===== src/rtl/hyperbus_pkg.sv =====
// Shared types for the HyperBus write-data path.
package hyperbus_pkg;

  typedef enum logic [1:0] {
    Idle,
    Stream,
    Pad,
    Discard
  } wbuf_state_e;

  localparam int unsigned StatsWidth = 16;

endpackage


===== src/rtl/fifo_v3.sv =====
// Pointer/count FIFO with optional fall-through; head is readable the cycle after a push when FALL_THROUGH=0.
module fifo_v3 #(
  parameter bit          FALL_THROUGH = 1'b0,
  parameter int unsigned DATA_WIDTH   = 32,
  parameter int unsigned DEPTH        = 8,
  parameter type         dtype        = logic [DATA_WIDTH-1:0],
  parameter int unsigned ADDR_DEPTH   = (DEPTH > 1) ? $clog2(DEPTH) : 1
) (
  input  logic clk_i,
  input  logic rst_ni,
  input  logic flush_i,
  output logic full_o,
  output logic empty_o,
  input  dtype data_i,
  input  logic push_i,
  output dtype data_o,
  input  logic pop_i
);

  localparam int unsigned CntW = ADDR_DEPTH + 1;

  logic [ADDR_DEPTH-1:0] rd_ptr_q, wr_ptr_q;
  logic [CntW-1:0]       cnt_q;
  dtype                  mem_q [DEPTH];
  logic                  stored_empty, bypass, push_en, pop_en;

  assign stored_empty = (cnt_q == '0);
  assign full_o       = (cnt_q == CntW'(DEPTH));
  // In fall-through mode a word pushed and popped while empty never touches storage.
  assign bypass       = FALL_THROUGH && stored_empty && push_i && pop_i;
  assign empty_o      = stored_empty && !(FALL_THROUGH && push_i);
  assign push_en      = push_i && !full_o && !bypass;
  assign pop_en       = pop_i && !stored_empty;
  assign data_o       = (FALL_THROUGH && stored_empty) ? data_i : mem_q[rd_ptr_q];

  always_ff @(posedge clk_i or negedge rst_ni) begin
    if (!rst_ni) begin
      rd_ptr_q <= '0;
      wr_ptr_q <= '0;
      cnt_q    <= '0;
    end else if (flush_i) begin
      rd_ptr_q <= '0;
      wr_ptr_q <= '0;
      cnt_q    <= '0;
    end else begin
      if (push_en) wr_ptr_q <= wr_ptr_q + ADDR_DEPTH'(1);
      if (pop_en)  rd_ptr_q <= rd_ptr_q + ADDR_DEPTH'(1);
      if (push_en && !pop_en)      cnt_q <= cnt_q + CntW'(1);
      else if (!push_en && pop_en) cnt_q <= cnt_q - CntW'(1);
    end
  end

  always_ff @(posedge clk_i) begin
    if (push_en && !flush_i) mem_q[wr_ptr_q] <= data_i;
  end

endmodule


===== src/rtl/hyperbus_wdata_buffer.sv =====
// Write-word buffer in front of the PHY: enforces per-burst word count (pad/drop) and emits RWDS mask.
// Optional HYPERBUS_WBUF_STATS_EN adds saturating pad/drop counters.
//   state   | meaning
//   Idle    | waiting for tx_start_i; FIFO may still drain
//   Stream  | accepting packer words, counting down remaining
//   Pad     | packer ended early; pushing fully masked words
//   Discard | burst count reached before in_last_i; dropping words
module hyperbus_wdata_buffer
  import hyperbus_pkg::*;
#(
  parameter int unsigned NumPhys     = 2,
  parameter int unsigned Depth       = 4,
  parameter int unsigned BurstLength = 16
) (
  input  logic                   clk_i,
  input  logic                   rst_ni,
  input  logic                   clear_i,
  input  logic                   tx_start_i,
  input  logic [BurstLength-1:0] tx_words_i,
  input  logic                   in_valid_i,
  output logic                   in_ready_o,
  input  logic [16*NumPhys-1:0]  in_data_i,
  input  logic [2*NumPhys-1:0]   in_strb_i,
  input  logic                   in_last_i,
  output logic                   out_valid_o,
  input  logic                   out_ready_i,
  output logic [16*NumPhys-1:0]  out_data_o,
  output logic [2*NumPhys-1:0]   out_mask_o,
  output logic                   out_last_o,
  output logic                   busy_o,
  output logic                   err_o
`ifdef HYPERBUS_WBUF_STATS_EN
  ,
  output logic [StatsWidth-1:0]  pad_cnt_o,
  output logic [StatsWidth-1:0]  drop_cnt_o
`endif
);

  localparam int unsigned DataW = 16 * NumPhys;
  localparam int unsigned StrbW = 2 * NumPhys;

  typedef struct packed {
    logic             last;
    logic [StrbW-1:0] strb;
    logic [DataW-1:0] data;
  } word_t;

  wbuf_state_e            state_q, state_d;
  logic [BurstLength-1:0] remaining_q, remaining_d;
  logic                   err_q, err_d;
  logic                   in_ready, push, pop, full, empty, rem_one;
  word_t                  push_word, head;

  assign rem_one = (remaining_q == BurstLength'(1));

  always_comb begin
    state_d     = state_q;
    remaining_d = remaining_q;
    in_ready    = 1'b0;
    push        = 1'b0;
    push_word   = '0;
    err_d       = 1'b0;
    unique case (state_q)
      Idle: begin
        if (tx_start_i) begin
          if (tx_words_i != '0) begin
            remaining_d = tx_words_i;
            state_d     = Stream;
          end else begin
            err_d = 1'b1;
          end
        end
      end
      Stream: begin
        in_ready = !full;
        err_d    = tx_start_i;
        if (in_valid_i && in_ready) begin
          push           = 1'b1;
          push_word.data = in_data_i;
          push_word.strb = in_strb_i;
          push_word.last = rem_one;
          remaining_d    = remaining_q - BurstLength'(1);
          if (rem_one) begin
            if (in_last_i) begin
              state_d = Idle;
            end else begin
              err_d   = 1'b1;
              state_d = Discard;
            end
          end else if (in_last_i) begin
            state_d = Pad;
          end
        end
      end
      Pad: begin
        err_d = tx_start_i;
        if (!full) begin
          push           = 1'b1;
          push_word.last = rem_one;
          remaining_d    = remaining_q - BurstLength'(1);
          if (rem_one) state_d = Idle;
        end
      end
      Discard: begin
        in_ready = 1'b1;
        err_d    = tx_start_i;
        if (in_valid_i && in_last_i) state_d = Idle;
      end
      default: state_d = Idle;
    endcase
    // Flush wins over everything, including the handshake visible this cycle.
    if (clear_i) begin
      state_d     = Idle;
      remaining_d = '0;
      in_ready    = 1'b0;
      push        = 1'b0;
      err_d       = 1'b0;
    end
  end

  always_ff @(posedge clk_i or negedge rst_ni) begin
    if (!rst_ni) begin
      state_q     <= Idle;
      remaining_q <= '0;
      err_q       <= 1'b0;
    end else begin
      state_q     <= state_d;
      remaining_q <= remaining_d;
      err_q       <= err_d;
    end
  end

  fifo_v3 #(
    .FALL_THROUGH (1'b0),
    .DEPTH        (Depth),
    .dtype        (word_t)
  ) i_fifo (
    .clk_i   (clk_i),
    .rst_ni  (rst_ni),
    .flush_i (clear_i),
    .full_o  (full),
    .empty_o (empty),
    .data_i  (push_word),
    .push_i  (push),
    .data_o  (head),
    .pop_i   (pop)
  );

  assign pop         = out_ready_i && !empty && !clear_i;
  assign in_ready_o  = in_ready;
  assign out_valid_o = !empty;
  // Storage is not reset, so the head is gated to keep outputs at zero while empty.
  assign out_data_o  = empty ? '0 : head.data;
  assign out_mask_o  = empty ? '0 : ~head.strb;
  assign out_last_o  = !empty && head.last;
  assign busy_o      = (state_q != Idle) || !empty;
  assign err_o       = err_q;

`ifdef HYPERBUS_WBUF_STATS_EN
  logic pad_push, drop;

  assign pad_push = push && (state_q == Pad);
  assign drop     = !clear_i && (state_q == Discard) && in_valid_i;

  always_ff @(posedge clk_i or negedge rst_ni) begin
    if (!rst_ni) begin
      pad_cnt_o  <= '0;
      drop_cnt_o <= '0;
    end else if (clear_i) begin
      pad_cnt_o  <= '0;
      drop_cnt_o <= '0;
    end else begin
      if (pad_push && (pad_cnt_o != '1)) pad_cnt_o  <= pad_cnt_o + StatsWidth'(1);
      if (drop && (drop_cnt_o != '1))    drop_cnt_o <= drop_cnt_o + StatsWidth'(1);
    end
  end
`endif

endmodule

===== config.mk =====
export PLATFORM = asap7
export DESIGN_NAME = hyperbus_wdata_buffer
export DESIGN_NICKNAME = d
export VERILOG_FILES = /design/src/rtl/hyperbus_pkg.sv /design/src/rtl/fifo_v3.sv /design/src/rtl/hyperbus_wdata_buffer.sv
export SDC_FILE = /design/constraint.sdc
export NUM_CORES = 1
export LEC_CHECK = 0
export BUFFER_PORTS_ARGS = -buffer_cell BUFx2_ASAP7_75t_R
export CAP_MARGIN = 30
export CELL_PAD_IN_SITES_DETAIL_PLACEMENT = 1
export CELL_PAD_IN_SITES_GLOBAL_PLACEMENT = 1
export CORE_UTILIZATION = 30
export CORNER = WC
export CTS_CLUSTER_SIZE = 12
export DETAILED_ROUTE_END_ITERATION = 16
export PLACE_DENSITY = 0.56
export SLEW_MARGIN = 10
export SYNTH_ARGS = -nofsm -noshare
export SYNTH_HDL_FRONTEND = slang
export SYNTH_SLANG_ARGS = --single-unit

===== constraint.sdc =====
# times in ps, capacitances in fF
create_clock -name clk_i -period 570 [get_ports clk_i]
set_clock_uncertainty 20 [all_clocks]
set_input_delay 57 -clock clk_i [delete_from_list [all_inputs] [get_ports clk_i]]
set_output_delay 57 -clock clk_i [all_outputs]
set_load 1 [all_outputs]

# Yosys cells after proc, flatten, opt, wreduce, memory -nomap -nowiden
# Memories as Yosys holds them, arrays and structs flattened.
# Cells that the tools add are included.
# classes
addsub	5
n_eq_ne	12
muxes	45
bitwise_logic	1
n_reduce_logical	27
# op_table
operator	n
$mux W16	5
$pmux W16 S3	1
$mux W37	1
$mux W36	1
$mux W32	1
$mux W2	14
$ne A3 B3 Y1 const B	6
$eq A16 B1 Y1 const B	1
$reduce_bool A16 Y1	1
$sub A16 B1 Y16 const B	1
$mux W1	13
$logic_and A1 B1 Y1	10
$mux W3	3
$pmux W2 S4	1
$reduce_and A7 Y1	1
$pmux W1 S2	3
$reduce_bool A2 Y1	3
$logic_not A1 Y1	5
$reduce_and A5 Y1	1
$add A2 B1 Y2 const B	2
$eq A2 B2 Y1 const B	2
$mux W4	1
$ne A4 B4 Y1 const B	1
$not A4 Y4	1
other kinds (11)	11
# word_totals
ff_bits	26
ram_bits	148
input_bits	59
out_inout_bits	41
word_cells	97
n_memories	1
# memory_table
memory	depth	word_bits	rd	rd_ports_with_merged_regs	write_ports	line_no	source
i_fifo.mem_q	4	37	1	0	1	fifo_v3.sv:24	dtype mem_q [DEPTH];

# Logic depth before layout (Yosys ltp)
# depth
depth_word	12
ltp_mapped	10
depth_no_buf	6

# Cells and area by module
# Synthesis repeated with hierarchy kept, for this count alone.
# unflattened
hier_cells	1117
hier_area_um2	138.043
# modules_own_cells
module	instances	cells_each	area_each_um2	seq_area_each_um2
fifo_v3	1	873	109.612	45.810
hyperbus_wdata_buffer	1	244	28.431	7.203

# Worst setup path before layout
# No wires, ideal clock.
# synth_path
path_kind	register to register
start	reg i_fifo.cnt_q[0]
end	mem i_fifo.mem_q[2][10] (netlist name)
setup_ps	28.4
arrival_ps	453.1
required_time_ps	521.6
setup_slack_ps	68.5
stages_incl_launch_ff	9
n_path_buf	2
synth_period_minus_slack_ps	501.5
cell_sequence	DFFASRHQNx1 -> NAND2x1 -> OR2x2 -> OAI21x1 -> OR4x1 -> BUFx2 -> BUFx3 -> NAND2x1 -> OA21x2
# synth_between
elab_chain_len	10
elab_cells_between_ends	13
cone_classes	eq/ne (1); mux (8); reduce/logical (4)
# synth_rtl
item	line_no	source
start, declared	fifo_v3.sv:23	logic [CntW-1:0] cnt_q;
start signal, assigned	fifo_v3.sv:48	if (push_en && !pop_en) cnt_q <= cnt_q + CntW'(1);
start signal, assigned	fifo_v3.sv:49	else if (!push_en && pop_en) cnt_q <= cnt_q - CntW'(1);
$eq A3 B3 Y1 *	fifo_v3.sv:28	assign full_o = (cnt_q == CntW'(DEPTH));
$logic_not A1 Y1	fifo_v3.sv:32, hyperbus_wdata_buffer.sv:75	
$logic_and A1 B1 Y1	hyperbus_wdata_buffer.sv:77	if (in_valid_i && in_ready) begin
$mux W1	hyperbus_wdata_buffer.sv:77	
$pmux W1 S2	hyperbus_wdata_buffer.sv:63	unique case (state_q)
$mux W1	hyperbus_wdata_buffer.sv:112	if (clear_i) begin
$logic_and A1 B1 Y1	fifo_v3.sv:32	assign push_en = push_i && !full_o && !bypass;
$logic_and A1 B1 Y1	fifo_v3.sv:54	if (push_en && !flush_i) mem_q[wr_ptr_q] <= data_i;
$mux W1	fifo_v3.sv:54	
$mux W1 (implied by the code)	fifo_v3.sv:54	
end, declared	fifo_v3.sv:24	
# Mark *: on every way between the ends. The rest lies on a longest branch, timed or not.

# Worst setup path after layout
# layout_path
start	reg i_fifo.rd_ptr_q[0]
end	out out_data_o[20]
# layout_between
elab_chain_len	2
# layout_rtl
item	line_no	source
start, declared	fifo_v3.sv:22	logic [ADDR_DEPTH-1:0] rd_ptr_q, wr_ptr_q;
start signal, assigned	fifo_v3.sv:47	if (pop_en) rd_ptr_q <= rd_ptr_q + ADDR_DEPTH'(1);
$mem_v2 Z4 W37	n/a	
$mux W32	hyperbus_wdata_buffer.sv:153	assign out_data_o = empty ? '0 : head.data;
end, declared	hyperbus_wdata_buffer.sv:27	output logic [16*NumPhys-1:0] out_data_o,
# No other way between the ends.

==> PnR_summary.wiki <==
{| class="wikitable"
! Metric !! Value
|-
| Delay of the slowest cell on the worst path || 94 ps
|-
| Largest voltage drop on the vdd net || 2.65 mV
|-
| Path type of the worst min-delay path || primary input to flip-flop
|-
| Final setup violation count || 0
|-
| Count of endpoints failing hold in the final timing report || 0
|-
| Post-route fraction of the period consumed by the critical path || 98.9%
|-
| DR WL/cell || 2.15 microns
|-
| Cell with the most instances after synthesis || NAND2x1
|-
| First drt pass iteration count || 3
|-
| Ports placed on the boundary || 100
|-
| Run status || finished clean
|-
| DRT M2 WL || between 1000 and 1500 microns
|-
| Dpl cells || 1237
|-
| Number of placement rows || 76
|-
| Summed instance area of the synthesized netlist || 130 sq um
|-
| Max-Cap Viols || 0
|-
| Core Box Area || 427 sq um
|-
| Number of distinct standard cells referenced by the synthesized netlist || 37
|-
| Post-synth ARST share || 14.9%
|-
| Area share of the largest cell type after synthesis || roughly 33%
|-
| Effective utilization at floorplan || 30.5%
|-
| Number of cells traversed by the worst register-to-register path || 7
|-
| Part of the Yosys area used for sequential elements || 40.7%
|-
| Setup crit end kind || primary output
|-
| Detail-routed via count per cell || 6.70
|-
| Overall routing resource usage || 6.91%
|-
| Most used DFF post-synth || DFFHQNx1
|-
| Clock H-tree levels || 4
|-
| Bufs and invs on worst path || 3
|-
| Routed Wire Length || 3010 microns
|-
| Per-instance average area after synthesis || 0.128 sq um
|-
| Setup WS post-layout || around 6.3 ps
|-
| Growth of design area from synthesis to finish || 18.7%
|-
| Critical-path cell with the highest stage delay || DFFASRHQNx1
|-
| Non-filler instance count after layout || 1400
|-
| Cell at the root of the clock tree || BUFx4
|-
| Number of slew-limit violations in the final report || 0
|-
| Clock tree from TritonCTS || done
|-
| Total length of routed M3 wires || approximately 1400 microns
|-
| Insertion delay to the later sink of the worst-skew pair || 128 ps
|-
| Classification of the worst setup path || flip-flop to primary output
|-
| Area enclosed by the die boundary || 522 sq um
|-
| Clock buffers created by TritonCTS || 17
|-
| Routed length on M4 || 149 microns
|-
| Cell taking the most area after synthesis || DFFHQNx1
|-
| Final layout net count || roughly 1300
|-
| Final min period || around 560 ps
|-
| Critical path launch point type || flip-flop
|-
| Die boundary width || 22.8 microns
|-
| Final cell utilization of the core || 36.3%
|-
| Clk sinks || approximately 170
|-
| Total overflow reported by the global router || 0
|-
| Total negative slack for setup checks || 0 ps
|-
| Maximum frequency from static timing analysis || around 1800 MHz
|-
| Number of routed nets with antenna violations || 0
|-
| Data required time of the critical path || approximately 490 ps
|-
| Synthesized instance count || 1014
|-
| Crit path max fanout || 80
|-
| CP arrival || between 400 and 500 ps
|-
| Cell-by-cell listing of the critical path || BUFx2, BUFx24, NAND2x2, OA211x2, OA21x2, BUFx2
|-
| Instance count along the most critical hold path || 4
|-
| Leakage power total || 1860 nW
|-
| Violation count after the first detailed-routing iteration || approximately 190
|-
| Die Y || 22.8 microns
|-
| Unrepaired setup endpoints after global routing || yes
|-
| Total number of yosys warnings || 1
|-
| Tightest hold margin || between 8 and 9 ps
|-
| DRC Markers || 0
|-
| Headroom to the max-slew limit || 27.8%
|-
| Number of global-route vias before repair || 9130
|-
| Number of antenna cells inserted || 0
|-
| CP Depth || 6
|-
| Power per cell area || between 10000 and 15000 mW/mm^2
|-
| Deepest clock path buffer count || 2
|-
| Port Buffer Count || 99
|-
| Pin count of the biggest net entering global routing || a little over 80
|-
| Actual slew at the worst max-slew pin || 231 ps
|-
| Top cells by count, synth || NAND2x1 (149), DFFHQNx1 (148), OA21x2 (123), AO21x1 (95), NOR2x1 (80)
|-
| Main area contributors after synthesis || DFFHQNx1 (33%), NAND2x1 (10%), OA21x2 (9.6%)
|-
| Worst setup slack before clock tree synthesis || around 43 ps
|-
| Global placement routability congestion || roughly 0.52
|-
| Fraction of final layout cells sized beyond drive strength 1 || 43.6%
|-
| Total vias in the final route || 9377
|-
| Wire length of the first global-routing pass || 4680 microns
|-
| Cell family with the largest share of critical-path delay || buffers and inverters
|-
| Clock transition at the registers of the reported paths || 25 ps
|-
| Most prevalent standard cell on the critical path || BUFx2
|-
| Flip-flop and latch count after synthesis || 174
|-
| Detailed-placement wirelength estimate || 1920 microns
|}
[path summary, 6_finish.rpt]
check | from | to | slack [ps]
setup / recovery | i_fifo.rd_ptr_q[0]$_DFFE_PN0P_ | out_data_o[20] | 6
hold / removal | clear_i | i_fifo.rd_ptr_q[1]$_DFFE_PN0P_ | 9
setup reg to reg | state_q[0]$_DFFE_PN0P_ | i_fifo.mem_q[3][18]$_DFFE_PP_ | 48
hold reg to reg | i_fifo.mem_q[0][36]$_DFFE_PP_ | i_fifo.mem_q[0][36]$_DFFE_PP_ | 61
max in group asynchronous | rst_ni | state_q[1]$_DFFE_PN0P_ | 464
min in group asynchronous | rst_ni | remaining_q[5]$_DFFE_PN0P_ | 11
[routing by layer]
layer	up-vias	part of all wire [%]	GRT usage, %
M7	-	0	0
M6	0	0	0
M5	0	1.8	1.38
M4	63	5.0	1.99
M3	291	48	13.8
M2	5188	45	16.4
M1	3835	-	-
[cells in the final DEF, fill, tap and decap left out, drive strengths merged]
master     count
AOI21         15
OR4            5
AO21          95
OAI22         12
OA211         73
XNOR2          6
XOR2           2
NAND2        150
OA22           1
NOR2          80
AND3          50
OR5            2
AOI22          1
AO32           2
OAI21          8
INV           82
AND2          19
OR3            6
OR2           10
DFFHQN       148
AND4          11
OA21         123
OA33           1
AO221          1
BUF          290
DFFASRHQN     26
AOI211         1
TIEHI         26
AND5           2
[registers in the layout, summed over array words and instances (netlist names)]
name	count
err_o	1
i_fifo.cnt_q	3
i_fifo.mem_q	148
i_fifo.rd_ptr_q	2
i_fifo.wr_ptr_q	2
remaining_q	16
state_q	2
[kinds of logic after synthesis]
group | share of synthesized area (%)
flip-flops | 40.7
other | 0.0336
buffers and inverters | 8.83
AND/OR/NAND/NOR | 22.8
XOR/XNOR | 0.985
AO/OA/AOI/OAI | 26.7
[worst register-to-register path: stages, from the launching register on]
cell,delay [ps]
DFFASRHQNx1,94
BUFx2,58
AND2x2,50
OA21x2,41
AND4x1,105
BUFx5,82
NOR2x1,28
AO21x1,35
[cell type report]
class                   count  area (sq um)
fillers                  2575           272
clock inverters             2         0.146
tie cells                  26          1.14
clock buffers              30          5.35
well taps                 152          4.43
multi-input cells         676          66.6
flip-flops and latches    174          53.0
inverters                  80          3.56
repair buffers            260          20.4
[through the flow]
stage | cell area, sq um | total power [mW]
CTS | 153 | 1.60
finish | 155 | 1.60
global route | 155 | 1.67
global placement | 138 | 1.31
floorplan | 131 | 1.21
detailed placement | 138 | 1.31
[power by group]
part	internal [mW]	switching, mW
logic	0.419	0.319
clock network	0.149	0.104
registers	0.506	0.0989
total	1.07	0.522
[repair_timing]
action,in CTS,in global routing
cloned,0,1
pin swaps,0,18
resized for setup,15,20
setup endpoints to repair,37,37
endpoints found under the hold margin,193,4
setup buffers,5,1
hold buffers,121,3
Note: power is estimated with default switching activity, not from simulation.
